$ cat src/rtl/pipe_pkg.sv
// Shared types and constants for the elastic pipeline skid stage.
package pipe_pkg;

  localparam int PIPE_WIDTH = 32;

  typedef enum logic [1:0] {
    EMPTY = 2'd0,
    BUSY  = 2'd1,
    FULL  = 2'd2
  } state_t;

  // Words held by the stage in a given state.
  function automatic logic [1:0] occupancyOf(input state_t s);
    logic [1:0] count;
    count = 2'd0;
    case (s)
      EMPTY:   count = 2'd0;
      BUSY:    count = 2'd1;
      FULL:    count = 2'd2;
      default: count = 2'd0;
    endcase
    return count;
  endfunction

endpackage

$ cat src/rtl/pipe_skid_stage_if.sv
// Valid/ready handshake bundle between an upstream writer, the skid stage and a downstream consumer.
interface pipe_skid_stage_if import pipe_pkg::*; #(
  parameter int WIDTH = PIPE_WIDTH
) ();

  logic             InValid;
  logic             InReady;
  logic [WIDTH-1:0] InData;
  logic             OutValid;
  logic             OutReady;
  logic [WIDTH-1:0] OutData;
  logic [1:0]       Occupancy;

  modport master (
    output InValid, InData, OutReady,
    input  InReady, OutValid, OutData, Occupancy
  );

  modport slave (
    input  InValid, InData, OutReady,
    output InReady, OutValid, OutData, Occupancy
  );

endinterface

$ cat src/rtl/pipe_data_reg.sv
// Falling-edge data register with synchronous active-low reset, synchronous clear and load enable.
module pipe_data_reg import pipe_pkg::*; #(
  parameter int WIDTH = PIPE_WIDTH
) (
  input  logic             Clk,
  input  logic             Rst,
  input  logic             i_clear,
  input  logic             i_load,
  input  logic [WIDTH-1:0] i_d,
  output logic [WIDTH-1:0] o_q
);

  logic [WIDTH-1:0] r_q;

  always_ff @(negedge Clk) begin
    if (!Rst) begin
      r_q <= '0;
    end else if (i_clear) begin
      r_q <= '0;
    end else if (i_load) begin
      r_q <= i_d;
    end
  end

  assign o_q = r_q;

endmodule

$ cat src/rtl/pipe_skid_stage.sv
// Elastic pipeline stage with a 2-entry skid buffer; ready depends on registered state only.
module pipe_skid_stage import pipe_pkg::*; #(
  parameter int WIDTH = PIPE_WIDTH
) (
  input  logic              Clk,
  input  logic              Rst,
  input  logic              Flush,
  pipe_skid_stage_if.slave  bus
);

  state_t           r_state;
  state_t           w_nextState;
  logic             w_accept;
  logic             w_emit;
  logic             w_mainLoad;
  logic             w_skidLoad;
  logic [WIDTH-1:0] w_mainD;
  logic [WIDTH-1:0] w_main;
  logic [WIDTH-1:0] w_skid;

  assign bus.InReady   = (r_state != FULL);
  assign bus.OutValid  = (r_state != EMPTY);
  assign bus.OutData   = w_main;
  assign bus.Occupancy = occupancyOf(r_state);

  assign w_accept = bus.InValid & bus.InReady;
  assign w_emit   = bus.OutValid & bus.OutReady;

  always_ff @(negedge Clk) begin
    if (!Rst) begin
      r_state <= EMPTY;
    end else if (Flush) begin
      r_state <= EMPTY;
    end else begin
      r_state <= w_nextState;
    end
  end

  // Refill from the skid register when a FULL stage drains, otherwise load straight from upstream.
  always_comb begin
    w_nextState = r_state;
    w_mainLoad  = 1'b0;
    w_skidLoad  = 1'b0;
    w_mainD     = bus.InData;
    case (r_state)
      EMPTY: begin
        if (w_accept) begin
          w_mainLoad  = 1'b1;
          w_nextState = BUSY;
        end
      end
      BUSY: begin
        if (w_accept && w_emit) begin
          w_mainLoad = 1'b1;
        end else if (w_accept) begin
          w_skidLoad  = 1'b1;
          w_nextState = FULL;
        end else if (w_emit) begin
          w_nextState = EMPTY;
        end
      end
      FULL: begin
        if (w_emit) begin
          w_mainLoad  = 1'b1;
          w_mainD     = w_skid;
          w_nextState = BUSY;
        end
      end
      default: begin
        w_nextState = EMPTY;
      end
    endcase
  end

  pipe_data_reg #(.WIDTH(WIDTH)) u_mainReg (
    .Clk     (Clk),
    .Rst     (Rst),
    .i_clear (Flush),
    .i_load  (w_mainLoad),
    .i_d     (w_mainD),
    .o_q     (w_main)
  );

  pipe_data_reg #(.WIDTH(WIDTH)) u_skidReg (
    .Clk     (Clk),
    .Rst     (Rst),
    .i_clear (Flush),
    .i_load  (w_skidLoad),
    .i_d     (bus.InData),
    .o_q     (w_skid)
  );

endmodule

$ cat src/flat_wrapper.sv
// flat-port wrapper written by rule: the top's interface ports become plain ports
module pipe_skid_stage_flat import pipe_pkg::*;
#(
  parameter int WIDTH = PIPE_WIDTH
)
  (Clk, Rst, Flush, bus_InValid, bus_InData, bus_OutReady, bus_InReady, bus_OutValid, bus_OutData, bus_Occupancy);
  pipe_skid_stage_if #(.WIDTH(WIDTH)) bus_i ();
  input  logic Clk;
  input  logic Rst;
  input  logic Flush;
  input wire logic [$bits(bus_i.InValid)-1:0] bus_InValid;
  input wire logic [$bits(bus_i.InData)-1:0] bus_InData;
  input wire logic [$bits(bus_i.OutReady)-1:0] bus_OutReady;
  output wire logic [$bits(bus_i.InReady)-1:0] bus_InReady;
  output wire logic [$bits(bus_i.OutValid)-1:0] bus_OutValid;
  output wire logic [$bits(bus_i.OutData)-1:0] bus_OutData;
  output wire logic [$bits(bus_i.Occupancy)-1:0] bus_Occupancy;
  assign bus_i.InValid = bus_InValid;
  assign bus_i.InData = bus_InData;
  assign bus_i.OutReady = bus_OutReady;
  assign bus_InReady = bus_i.InReady;
  assign bus_OutValid = bus_i.OutValid;
  assign bus_OutData = bus_i.OutData;
  assign bus_Occupancy = bus_i.Occupancy;
  pipe_skid_stage #(.WIDTH(WIDTH)) u_core (.Clk(Clk), .Rst(Rst), .Flush(Flush), .bus(bus_i));
endmodule
$ cat config.mk
export PLATFORM = ihp-sg13g2
export DESIGN_NAME = pipe_skid_stage_flat
export DESIGN_NICKNAME = d
export VERILOG_FILES = /design/src/rtl/pipe_pkg.sv /design/src/rtl/pipe_skid_stage_if.sv /design/src/rtl/pipe_data_reg.sv /design/src/rtl/pipe_skid_stage.sv /design/src/flat_wrapper.sv
export SDC_FILE = /design/constraint.sdc
export NUM_CORES = 1
export LEC_CHECK = 0
export ABC_CLOCK_PERIOD_IN_PS = 1000
export BUFFER_PORTS_ARGS = -buffer_cell sg13g2_buf_2
export CAP_MARGIN = 40
export CORE_AREA = 35 35 150 153
export DETAILED_ROUTE_END_ITERATION = 8
export DIE_AREA = 0 0 185 188
export MAX_ROUTING_LAYER = Metal4
export PLACE_DENSITY = 0.76
export RECOVER_POWER = 50
export SKIP_CTS_REPAIR_TIMING = 1
export SLEW_MARGIN = 30
export SYNTH_ARGS = -nofsm -noshare
export SYNTH_HDL_FRONTEND = slang
export SYNTH_SLANG_ARGS = --single-unit
$ cat constraint.sdc
create_clock -name Clk -period 1 [get_ports Clk]
set_input_delay 0.05 -clock Clk [delete_from_list [all_inputs] [get_ports Clk]]
set_output_delay 0.05 -clock Clk [all_outputs]
set_load 0.1 [all_outputs]
$ cat ihp-sg13g2_excerpts/config.mk
# Excerpt of ihp-sg13g2/config.mk
# A value set with ?= is a default, which the design's own settings replace.
export DONT_USE_CELLS += \
sg13g2_lgcp_1 \
sg13g2_sighold \
sg13g2_slgcp_1 \
sg13g2_dfrbp_2
export CORE_MARGIN ?= 17.5
export PLACE_DENSITY ?= 0.65
export MIN_ROUTING_LAYER    ?= Metal2
export MAX_ROUTING_LAYER    ?= Metal5
$ cat ihp-sg13g2_excerpts/tech.lef
# Excerpt of ihp-sg13g2/lef/sg13g2_tech.lef
LAYER Metal2
  TYPE ROUTING ;
  DIRECTION VERTICAL ;
  PITCH 0.48 ;
  WIDTH 0.20 ;
END Metal2
LAYER Metal3
  TYPE ROUTING ;
  DIRECTION HORIZONTAL ;
  PITCH 0.42 ;
  WIDTH 0.20 ;
END Metal3
LAYER Metal4
  TYPE ROUTING ;
  DIRECTION VERTICAL ;
  PITCH 0.48 ;
  WIDTH 0.20 ;
END Metal4
LAYER Metal5
  TYPE ROUTING ;
  DIRECTION HORIZONTAL ;
  PITCH 0.42 ;
  WIDTH 0.20 ;
END Metal5
# Excerpt of ihp-sg13g2/lef/sg13g2_stdcell.lef
SITE CoreSite
  CLASS CORE ;
  SIZE 0.48 BY 3.78 ;
END CoreSite
$ cat ihp-sg13g2_excerpts/setRC.tcl
# Excerpt of ihp-sg13g2/setRC.tcl
# kohm/um and pF/um, for estimates until the routed wires are extracted.
set_layer_rc -layer Metal2 -resistance 2.53519E-03 -capacitance 1.69121E-04
set_layer_rc -layer Metal3 -resistance 1.54329E-03 -capacitance 1.82832E-04
set_layer_rc -layer Metal4 -resistance 6.31424E-04 -capacitance 1.66454E-04
set_layer_rc -layer Metal5 -resistance 6.84051E-04 -capacitance 8.57431E-05
set_wire_rc -signal -resistance 2.07259E-03 -capacitance 1.73072E-04
set_wire_rc -clock -resistance 2.48603E-03 -capacitance 1.44812E-04
$ cat ihp-sg13g2_excerpts/cells.lib
/* Parts of the Liberty data used for synthesis and timing (excerpt, values as in the source).
   Cells: for some kinds of gate, the type with the most total area after synthesis (run 1). The
   tables are samples, cut to their first index points. Other cells, attributes and tables are
   omitted. */
/* ihp-sg13g2/lib/sg13g2_stdcell_typ_1p20V_25C.lib */
library (sg13g2_stdcell_typ_1p20V_25C) {
  delay_model : table_lookup;
  capacitive_load_unit (1,pf);
  leakage_power_unit : "1pW";
  time_unit : "1ns";
  voltage_unit : "1V";
  nom_temperature : 25;
  nom_voltage : 1.2;
  operating_conditions (sg13g2_stdcell_typ_1p20V_25C) {
    process : 1;
    temperature : 25;
    voltage : 1.2;
  }
  power_lut_template (POWER_7x7ds1) {
    variable_1 : input_transition_time;
    variable_2 : total_output_net_capacitance;
  }
  power_lut_template (passive_POWER_7x1ds1) {
    variable_1 : input_transition_time;
  }
  cell (sg13g2_a21oi_1) {
    area : 9.072;
    cell_leakage_power : 114.477;
    pin (Y) {
      direction : "output";
      function : "!((A1*A2)+B1)";
    }
    pin (A1) {
      direction : "input";
      capacitance : 0.00301392;
    }
    pin (A2) {
      direction : "input";
      capacitance : 0.00304949;
    }
    pin (B1) {
      direction : "input";
      capacitance : 0.00287829;
    }
  }
  cell (sg13g2_dfrbpq_1) {
    area : 48.9888;
    cell_leakage_power : 510.516;
    pin (Q) {
      direction : "output";
      function : "IQ";
    }
    pin (CLK) {
      direction : "input";
      capacitance : 0.00276968;
      internal_power () {
        rise_power (passive_POWER_7x1ds1) {
          index_1 ("0.0186, 0.0966");
          values ( \
            "0.0110468, 0.0106605" \
          );
        }
      }
    }
    pin (D) {
      direction : "input";
      capacitance : 0.00141962;
    }
    pin (RESET_B) {
      direction : "input";
      capacitance : 0.00508666;
    }
    ff (IQ,IQN) {
      clear : "RESET_B'";
      clocked_on : "CLK";
      next_state : "D";
    }
  }
  cell (sg13g2_mux2_1) {
    area : 18.144;
    cell_leakage_power : 246.339;
    pin (X) {
      direction : "output";
      function : "(!S*A0)+(S*A1)";
      internal_power () {
        related_pin : "S";
        rise_power (POWER_7x7ds1) {
          index_1 ("0.0186, 0.0966");
          index_2 ("0.001, 0.0234, 0.039");
          values ( \
            "0.00907677, 0.00945737, 0.00948487", \
            "0.00898543, 0.00934673, 0.00940513" \
          );
        }
      }
    }
    pin (A0) {
      direction : "input";
      capacitance : 0.00278055;
    }
    pin (A1) {
      direction : "input";
      capacitance : 0.00288461;
    }
    pin (S) {
      direction : "input";
      capacitance : 0.00505031;
    }
  }
  cell (sg13g2_nand2_1) {
    area : 7.2576;
    cell_leakage_power : 81.2456;
    pin (Y) {
      direction : "output";
      function : "!(A*B)";
    }
    pin (A) {
      direction : "input";
      capacitance : 0.00288593;
    }
    pin (B) {
      direction : "input";
      capacitance : 0.00297812;
    }
  }
  cell (sg13g2_nor3_2) {
    area : 16.3296;
    cell_leakage_power : 185.71;
    pin (Y) {
      direction : "output";
      function : "!(A+B+C)";
    }
    pin (A) {
      direction : "input";
      capacitance : 0.00575969;
    }
    pin (B) {
      direction : "input";
      capacitance : 0.0057518;
    }
    pin (C) {
      direction : "input";
      capacitance : 0.00557185;
    }
  }
}
==> After elaboration in Yosys (flattened, before gate mapping) <==
Cells that the tools add are included.
{ "totals": {"reg_bits": 66, "elab_cells": 33, "out_inout_bits": 36, "in_bits": 37} }
{ "classes": {"bitwise_logic": 3, "reduce_logical": 5, "mux": 15, "n_eq_ne": 7} }
{ "op_table": {"columns": ["cell", "n"], "rows": [
  ["2-to-1 mux 32 bit", 2],
  ["2-to-1 mux 2 bit", 5],
  ["case mux 2 bit (3 select lines)", 1],
  ["2-to-1 mux 1 bit", 5],
  ["!= test 2 x 1 -> 1 bit (second input constant)", 2],
  ["!= test 2 bit (second input constant)", 2],
  ["case mux 2 bit (2 select lines)", 1],
  ["AND reduction 4 bit", 1],
  ["!= test 3 x 1 -> 1 bit (second input constant)", 1],
  ["case mux 1 bit (3 select lines)", 1],
  ["AND 1 bit", 2],
  ["equality test 2 x 1 -> 1 bit (second input constant)", 1],
  ["equality test 2 bit (second input constant)", 1],
  ["logical NOT 2 bit", 1],
  ["nonzero test 2 bit", 1],
  ["OR reduction 2 bit", 1],
  ["logical AND 1 bit", 1],
  ["NOT 1 bit", 1]
]} }

==> Longest topological paths before layout <==
Gate-level depths: netlist (run 1).
{ "depth": {"ltp_word": 6, "depth_mapped": 6, "ltp_nobuf": 5} }

==> Hierarchy <==
Synthesis (run 1) repeated with hierarchy kept, for this count alone.
{ "unflattened": {"hier_cells": 342, "hier_area_um2": 6905.6} }
{ "modules_own_cells": {"columns": ["mod", "area_each_um2", "instances", "cells_each"], "rows": [
  ["pipe_data_reg", 2982.9, 2, 142],
  ["pipe_skid_stage", 939.8, 1, 58]
]} }

==> The excerpt's cells in the synthesized netlist (run 1) <==
{ "synth_cells_by_type": {"columns": ["cell_type", "n", "total_area_um2"], "rows": [
  ["dfrbpq_1", 66, 3233.3],
  ["mux2_1", 33, 598.8],
  ["nor3_2", 33, 538.9],
  ["nand2_1", 67, 486.3],
  ["a21oi_1", 33, 299.4],
  ["other types (16)", 106, 1386.1],
  ["all cells", 338, 6542.7]
]} }

==> results of run 1 <==
-- sequential cells by signal, indices dropped and copies added, names as in the netlist --
name	cells
u_core.u_skidReg.o_q	32
u_core.r_state	2
u_core.u_mainReg.o_q	32
-- worst paths after layout --
path | from | endpoint | slack [ns] | depth (start not counted)
max | u_core.r_state[1] | bus_Occupancy[1] | -0.39 | 3
min reg2reg | u_core.u_skidReg.o_q[14] | u_core.u_skidReg.o_q[14] | 0.30 | 2
max reg2reg | u_core.r_state[1] | u_core.u_mainReg.o_q[28] | -0.25 | 8
min | u_core.u_skidReg.o_q[14] | u_core.u_skidReg.o_q[14] | 0.30 | 2
-- cells by family after synthesis --
logic type             Yosys count
flip-flops                      66
other                            1
AO/OA/AOI/OAI                   36
AND/OR/NAND/NOR                172
buffers and inverters           30
multiplexers                    33
-- metrics by stage --
stage	utilization, %	cell area (um2)
floorplan	-	7170
detailed placement	67.4	8770
global placement	67.4	8770
finish	83.2	10800
CTS	73.8	9600
global route	83.2	10800
-- synth_stat cells --
master | instances | share of area [%]
buf_16 | 6 | 4.2
mux2_1 | 33 | 9.2
buf_2 | 6 | 0.83
nor2_1 | 3 | 0.33
nand3b_1 | 2 | 0.39
a22oi_1 | 2 | 0.33
nand2b_1 | 2 | 0.28
inv_1 | 5 | 0.42
buf_4 | 3 | 0.67
o21ai_1 | 1 | 0.14
dfrbpq_1 | 66 | 49
buf_8 | 4 | 1.4
nor2b_2 | 28 | 5.4
nor3_1 | 1 | 0.14
nor3_2 | 33 | 8.2
nor2b_1 | 5 | 0.69
a21oi_1 | 33 | 4.6
tiehi | 1 | 0.11
nand2_1 | 67 | 7.4
nor2_2 | 31 | 5.2
buf_1 | 6 | 0.67
-- where the power goes --
group          switching (W)  internal, W  total [W]
Clock                0.00122      0.00146    0.00267
Combinational       0.000571     0.000579    0.00115
Sequential         0.0000578      0.00369    0.00375
-- per-layer routing --
metal,track usage [%],vias up
Metal3,7.79,50
Metal1,-,1702
Metal5,-,-
Metal4,0,0
Metal2,14.1,1428
-- layout by cell type (no fill, tap or decap) --
cell type / count
inv_1: 81
tiehi: 66
buf_1: 54
buf_2: 47
buf_16: 37
buf_8: 35
nand2_1: 34
dfrbpq_2: 34
nor3_2: 33
nand2_2: 33
mux2_1: 33
nor2_2: 32
dfrbpq_1: 32
nor2b_2: 29
a21oi_2: 28
buf_4: 14
a21oi_1: 5
nor2b_1: 4
nand2b_1: 2
nand3b_1: 2
a22oi_1: 2
nor2_1: 2
inv_4: 1
o21ai_1: 1
inv_2: 1
inv_8: 1
nor3_1: 1
-- worst max-delay path, cell delays in order (launching register included) --
cell and delay [ns]:
dfrbpq_2 0.22, nand2_2 0.16, inv_8 0.05, buf_16 0.09
-- final cells by class --
class                           count  share of cell area (%)
Timing Repair Buffer              170                    29.0
Clock inverter                     80                    4.02
Tie cell                           66                    4.43
Clock buffer                       17                    3.62
Sequential cell                    66                    30.4
Multi-Input combinational cell    241                    28.1
Inverter                            4                   0.386
==> out/qor.yml, run 1 <==
run_status:
  outcome: "finished with violations"
  violations: "fanout limit, setup timing"
sta:
  finClkSkew_ns: 0.0275
  hold_ws_ns: 0.295
  rsz0062_at_grt: "true"
  drv_fanout: 1
  worst_pin_slew_ns: 0.191
  fin_tns_setup_ns: -18.47
  drv_slew: 0
  setup_viol: 100
  finalWorstSetupSlack_ns: -0.391
  maxSlewHeadroom_pct: 92.4
  hold_viol_final: 0
detailed_routing:
  routed_wl_mm: 16.1
  wl_metal3_mm: 5.88
  wl_metal2_mm: 9.92
  avgRoutedWirePerCell_um: 25.0
  routed_via_density: 4.94
  dr_wl_metal4_um: 278
  routed.top_layer: "Metal4"
  vias: 3180
  drc: 0
  antenna_left: 0
  initialDrtViolationCount: 174
  drt_pass1_iterations: 4
global_routing:
  antenna_found_initial: 0
  grt_pass1_wl_mm: 20.9
  grt_usage_pct: 7.32
  grt_pass1_vias: 3100
  grt_max_degree: 17
  gr-total-overflow: 0
final_layout:
  nFillCells: 427
  fin_nets: 669
  syn_to_final_growth_pct: 65.4
  layout.cells.non_filler: 644
  seq_area_um2: 3290
  multi_input_area_um2: 3050
  diodes: 0
  drive_gt1_share_pct: 50.5
setup_path:
  critical_path.max_fanout: 5
  endpoint_kind: "output pin"
  critPathArrivalTime_ns: 1.34
  critPathRequiredTime_ns: 0.95
  worstSetupStartpointType: "flip-flop"
  critical_path_class: "flip-flop to output pin"
clocking:
  cts_max_level: 4
  clk_pin_slew_ns: 0.03
  insertion_delay_ns: 0.35
  cts_sinks: 66
  cts_tree: "built"
  cts_buffers: 17
  clock_path_buffers: 2
  root_buffer: "buf_4"
logic_synthesis:
  ys_types: 21
  syn_inst: 338
  synthesis.area_um2: 6540
  ys_seq_area_share_pct: 49.4
  synth_comb_area_leader: "simple AND/OR/NAND/NOR gates"
  synth_xor_area_share_pct: 0
  synthMuxAreaShare_pct: 9.15
  ys_ff_latch: 66
  syn_area_per_cell_um2: 19.4
  synth_compound_area_share_pct: 5.05
  yosysWarningCount: 1
  yosys.area_share.simple_pct: 28.1
floorplan:
  rows: 30
  die_w_um: 185
  io-pin-count: 73
  initial_core_util_pct: 50.3
  tap_cells: 0
  die_area_um2: 34800
  die_y_um: 188
  core_um2: 13000
place:
  post-place-ws_ns: -0.500
  dpl.cell_count: 512
  hpwl_mm: 10.6
  gp_congestion: 0.630
  portBuffers: 72
pwr:
  leakagePower_nw: 270
  peakVddDrop_mv: 9.08
  powerDensity_nw_per_um2: 700
  totalPowerFinal_w: 0.00757
job:
  max-cap-violations: 0
worst_hold_path:
  hp-class: "flip-flop to flip-flop"
Power figures use the tool's default switching activity.
==> run 2: changes to the inputs <==
Settings changed: CORE_AREA 35 35 150 153 to 35 35 153 156, DIE_AREA 0 0 185 188 to 0 0 188 191, PLACE_DENSITY 0.76 to 0.75, SYNTH_HIERARCHICAL set to 1.
==> run 2 against run 1 <==
Against the previous run: the run still ends with fanout limit, setup timing unresolved; flip-flop and latch count unchanged; design area grew 2.3%; via count down 4.3%; sequential share of layout area is 0.69 points lower; critical path depth up 1; first-iteration DRC count down 10%; global-route usage down 0.11 points; final cell count is 0.62% lower; hold slack better by 0.0060 ns; non-clock buffer count decreased by 4; count of clock-buffer cells in the layout unchanged; register-to-register slack about the same; critical endpoint is now bus_InReady.
==> out/qor.yml, run 2 <==
run_status:
  outcome: "finished with violations"
  violations: "fanout limit, setup timing"
final_layout:
  syn_to_final_growth_pct: 60.4
  diodes: 0
  final_cell_mix: "inv_1 (81), tiehi (66), nand2b_1 (64)"
  drive_gt1_share_pct: 48.1
  layout.cells.most_common: "inv_1"
  nFillCells: 489
  fin_nets: 665
place:
  hpwl_mm: 10.8
  gp_congestion: 0.637
  portBuffers: 72
sta:
  finClkSkew_ns: 0.0171
  hold_viol_final: 0
  drv_slew: 0
  finalWorstSetupSlack_ns: -0.418
  worst_pin_slew_ns: 0.279
  drv_fanout: 1
  rsz0062_at_grt: "true"
  setup_viol: 100
  maxSlewHeadroom_pct: 88.9
  hold_ws_ns: 0.301
pwr:
  p_seq_share_pct: 50.3
  peakVddDrop_mv: 8.69
  leakagePower_nw: 309
  internal_power_w: 0.00564
  p_clk_share_pct: 36.2
  totalPowerFinal_w: 0.00736
  powerDensity_nw_per_um2: 665
  switching_power_w: 0.00172
  p_comb_share_pct: 13.5
  p_sw_share_pct: 23.4
clocking:
  cts_tree: "built"
  insertion_delay_ns: 0.34
  clock_path_buffers: 2
  cts_max_level: 4
  cts_buffers: 17
  clk_pin_slew_ns: 0.02
  cts_sinks: 66
  root_buffer: "buf_4"
detailed_routing:
  antenna_left: 0
  vias: 3042
  routed_via_density: 4.75
  avgRoutedWirePerCell_um: 24.3
  initialDrtViolationCount: 156
  drt_pass1_iterations: 4
  drc: 0
  routed_wl_mm: 15.6
global_routing:
  grt_pass1_wl_mm: 21.1
  grt_max_degree: 17
  gr-total-overflow: 0
  grt_usage_pct: 7.21
  antenna_found_initial: 0
  grt_pass1_vias: 3083
setup_path:
  critPathRequiredTime_ns: 0.95
  r2r_cells: 9
  rr_startpoint: "u_core/r_state[1]"
  path_buf_inv: 3
  crit_chain: "nor2b_2 -> buf_2 -> inv_4 -> buf_16"
  slowest_stage: "dfrbpq_2"
  critPathArrivalTime_ns: 1.37
  rr_endpoint: "u_core/u_mainReg/o_q[22]"
  worstSetupStartpointType: "flip-flop"
  slowest_delay_ns: 0.19
  critical_path_depth: 4
  r2r_setup_slack_ns: -0.26
  endpoint_kind: "output pin"
  critical_path_class: "flip-flop to output pin"
  critical_path.max_fanout: 3
  setup.worst_path.start: "u_core/r_state[1]"
  cp_top_family: "buffers and inverters"
job:
  max-cap-violations: 0
logic_synthesis:
  ys_types: 22
  synthTopCellsByCount: "dfrbpq_1 (66), nand2b_1 (66), nand2_1 (65), a21oi_2 (60), mux2_1 (30)"
  syn_area_per_cell_um2: 20.2
  synth_top_area_cell: "dfrbpq_1"
  ys_seq_area_share_pct: 46.8
  yosysWarningCount: 6
  yosys.area.top_type_share_pct: 46.8
  syn_inst: 342
  synth_flop_cell: "dfrbpq_1"
  ys_ff_latch: 66
  synthesis.area_um2: 6910
  synth.area.top_cells: "dfrbpq_1 (47%), a21oi_2 (13%), buf_16 (9.2%)"
floorplan:
  tap_cells: 0
  io-pin-count: 73
  initial_core_util_pct: 50.1
  core_um2: 13800
  die_w_um: 188
  die_y_um: 191
  rows: 31
  die_area_um2: 35900
worst_hold_path:
  hold_path_end: "u_core/u_skidReg/o_q[18]"
  hold_depth: 2
  min_from: "u_core/u_skidReg/o_q[18]"
  hp-class: "flip-flop to flip-flop"
run 2: cell count changes in the layout (fill, tap and decap cells not counted), moves of 4 or more:
cell,before,now
nor2_2,32,0
nand2_1,34,7
nand2b_1,2,64
nor3_2,33,0
a21oi_2,28,61
buf_8,35,46
buf_1,54,41
buf_2,47,40
nand2_2,33,59
nor2b_2,29,3
buf_16,37,43
nand2b_2,0,4
run 2: worst min-delay path: stages (launching register included):
cell and delay, ns:
dfrbpq_1 0.17, nand2b_1 0.05, a21oi_2 0.05
run 2: cell families after synthesis:
family                 Yosys count  synth area share (%)
and+or+nand+nor                142                  17.2
AOI/OAI and AO/OA               69                  13.9
DFF                             66                  46.8
muxes                           32                  8.46
buffers and inverters           30                  13.3
other                            3                 0.315
run 2: layout make-up:
type | count | area [um2] | area share, %
flip-flops and latches | 66 | 3290 | 29.8
repair buffers | 166 | 3490 | 31.5
multi-input cells | 243 | 2960 | 26.8
inverters | 2 | 16.3 | 0.147
tie cells | 66 | 479 | 4.33
clock inverters | 80 | 435 | 3.93
clock buffers | 17 | 392 | 3.54
run 2: power groups by stage:
stage | logic, W | registers [W] | clock network, W
6_report | 0.000994 | 0.00371 | 0.00266
5_1_grt | 0.00104 | 0.00371 | 0.00296
4_1_cts | 0.000827 | 0.00368 | 0.00264
3_5_place_dp | 0.000823 | 0.00371 | 0.000293
3_3_place_gp | 0.000807 | 0.00371 | 0.000293
2_1_floorplan | 0.000438 | 0.00385 | 0.000293
run 2: per-layer routing:
metal	global-route usage, %	routed length, um	vias to the layer above
Metal1	-	-	1684
Metal2	13.7	9620	1303
Metal3	7.80	5720	55
Metal4	0	231	0
Metal5	-	0	-
run 2: through the flow:
stage	TNS (ns)	util, %	setup slack (ns)	instances	area [um2]
after floorplan	-19.67	-	-0.430	405	7480
after global placement	-24.67	64.2	-0.415	515	8850
after detailed placement	-28.24	64.2	-0.640	516	8850
after CTS	-15.88	70.1	-0.445	610	9660
after global routing	-19.98	80.4	-0.473	640	11100
final	-15.79	80.4	-0.418	640	11100
run 2: worst max-delay path by stage:
stage	end	slack, ns
5_1_grt	bus_InReady	-0.47
2_1_floorplan	bus_InReady	-0.43
4_1_cts	bus_Occupancy[0]	-0.45
6_report	bus_InReady	-0.42
3_5_place_dp	u_core/u_mainReg/o_q[4]	-0.64
3_3_place_gp	u_core/u_mainReg/o_q[3]	-0.42
==> run 3: changes to the inputs <==
Settings changed: CORE_AREA 35 35 153 156 to 35 35 154 157, DIE_AREA 0 0 188 191 to 0 0 189 192, PLACE_DENSITY 0.75 to 0.74.
==> run 3 against run 2 <==
Against the previous run: the run still ends with fanout limit, setup timing unresolved; power down 0.45%; largest cell class is now sequential cells; hold slack improved by 0.0073 ns; design area decreased by 4.1%; first-iteration DRC count decreased by 42%; die area rose by 1.1%; setup slack got worse by 0.028 ns; largest power group unchanged; critical path type unchanged; global-route usage fell by 0.055 points; clock skew down 0.0022 ns; routed wire length is 3.7% lower; combinational power decreased by 3.9%.
==> out/qor.yml, run 3 (same netlist as run 2, synthesis figures left out) <==
pwr:
  p_sw_share_pct: 23.3
  p_comb_share_pct: 13.0
  peakVddDrop_mv: 11.0
  p_clk_share_pct: 36.4
  leakagePower_nw: 325
  powerDensity_nw_per_um2: 690
  p_seq_share_pct: 50.6
  switching_power_w: 0.00171
  internal_power_w: 0.00562
  totalPowerFinal_w: 0.00733
clocking:
  cts_buffers: 17
  insertion_delay_ns: 0.33
  clk_pin_slew_ns: 0.03
  clock_path_buffers: 2
  cts_tree: "built"
  cts_max_level: 4
  root_buffer: "buf_4"
  cts_sinks: 66
floorplan:
  initial_core_util_pct: 49.7
  core_um2: 13900
  die_area_um2: 36300
  tap_cells: 0
  die_y_um: 192
  rows: 31
  io-pin-count: 73
  die_w_um: 189
setup_path:
  rr_endpoint: "u_core/u_mainReg/o_q[18]"
  critical_path_class: "flip-flop to output pin"
  r2r_cells: 8
  r2r_setup_slack_ns: -0.19
  worstSetupStartpointType: "flip-flop"
  critPathRequiredTime_ns: 0.95
  rr_startpoint: "u_core/r_state[1]"
  endpoint_kind: "output pin"
  critical_path.max_fanout: 4
  setup.worst_path.start: "u_core/r_state[1]"
  critPathArrivalTime_ns: 1.40
place:
  postPlaceCellArea_um2: 8870
  portBuffers: 72
  post-place-ws_ns: -0.459
  hpwl_mm: 10.7
  gp_congestion: 0.630
sta:
  setup_viol: 100
  maxSlewHeadroom_pct: 91.0
  worst_pin_slew_ns: 0.227
  hold_viol_final: 0
  finClkSkew_ns: 0.0148
  drv_slew: 0
  hold_ws_ns: 0.308
  drv_fanout: 1
  finalWorstSetupSlack_ns: -0.446
  rsz0062_at_grt: "true"
detailed_routing:
  drc: 0
  vias: 2971
  routed_wl_mm: 15.0
  antenna_left: 0
  initialDrtViolationCount: 90
  wl_metal3_mm: 5.62
  dr_wl_metal4_um: 170
  routed_via_density: 4.68
  drt_pass1_iterations: 4
  avgRoutedWirePerCell_um: 23.6
  wl_metal2_mm: 9.21
final_layout:
  nFillCells: 562
  utilization_pct: 76.4
  drive_gt1_share_pct: 43.5
  syn_to_final_growth_pct: 53.8
  layout.cells.most_common: "inv_1"
  diodes: 0
  fin_nets: 660
  final_cell_mix: "inv_1 (81), tiehi (66), nand2b_1 (65)"
  fin_area_um2: 10600
global_routing:
  grt_max_degree: 17
  grt_pass1_vias: 3117
  antenna_found_initial: 0
  gr-total-overflow: 0
  grt_pass1_wl_mm: 21.1
  grt_usage_pct: 7.16
worst_hold_path:
  hold_path_end: "u_core/u_skidReg/o_q[5]"
  hold_depth: 2
  min_from: "u_core/u_skidReg/o_q[5]"
  hp-class: "flip-flop to flip-flop"
job:
  max-cap-violations: 0
run_status:
  violations: "fanout limit, setup timing"
  outcome: "finished with violations"
-- run 3: worst max-delay path, stage by stage (launching register included) --
cell and delay [ns]:
dfrbpq_2 0.19, nor2b_2 0.15, buf_2 0.11, inv_4 0.03
buf_16 0.08
-- run 3: per-layer routing --
layer / global-route usage, % / part of all wire (%) / up-vias
Metal1: - / - / 1686
Metal3: 7.74 / 37 / 37
Metal5: - / 0 / -
Metal2: 13.6 / 61 / 1248
Metal4: 0 / 1.1 / 0
-- run 3: how the worst max path moves through the flow --
stage                                     to
global route                     bus_InReady
global placement    u_core/u_mainReg/o_q[16]
CTS                         bus_Occupancy[1]
detailed placement  u_core/u_mainReg/o_q[14]
finish                           bus_InReady
floorplan                        bus_InReady
-- run 3: power by group through the flow --
stage	Sequential, W	Combinational [W]	Clock, W
after floorplan	0.00385	0.000438	0.000293
after global placement	0.00371	0.000801	0.000293
after detailed placement	0.00371	0.000814	0.000293
after CTS	0.00368	0.000817	0.00264
after global routing	0.00371	0.00101	0.00297
final	0.00371	0.000955	0.00267
-- run 3: area by class of cell --
class,count,area [um2],share of cell area (%)
clock buffers,17,392,3.69
repair buffers,161,3140,29.6
multi-input cells,243,2860,26.9
clock inverters,80,435,4.10
inverters,2,16.3,0.154
tie cells,66,479,4.51
flip-flops and latches,66,3290,31.0
-- run 3: metrics by stage --
step | setup TNS [ns] | std cells
after floorplan | -19.67 | 405
after global placement | -24.57 | 516
after detailed placement | -26.76 | 516
after CTS | -14.43 | 610
after global routing | -17.98 | 635
final | -13.09 | 635
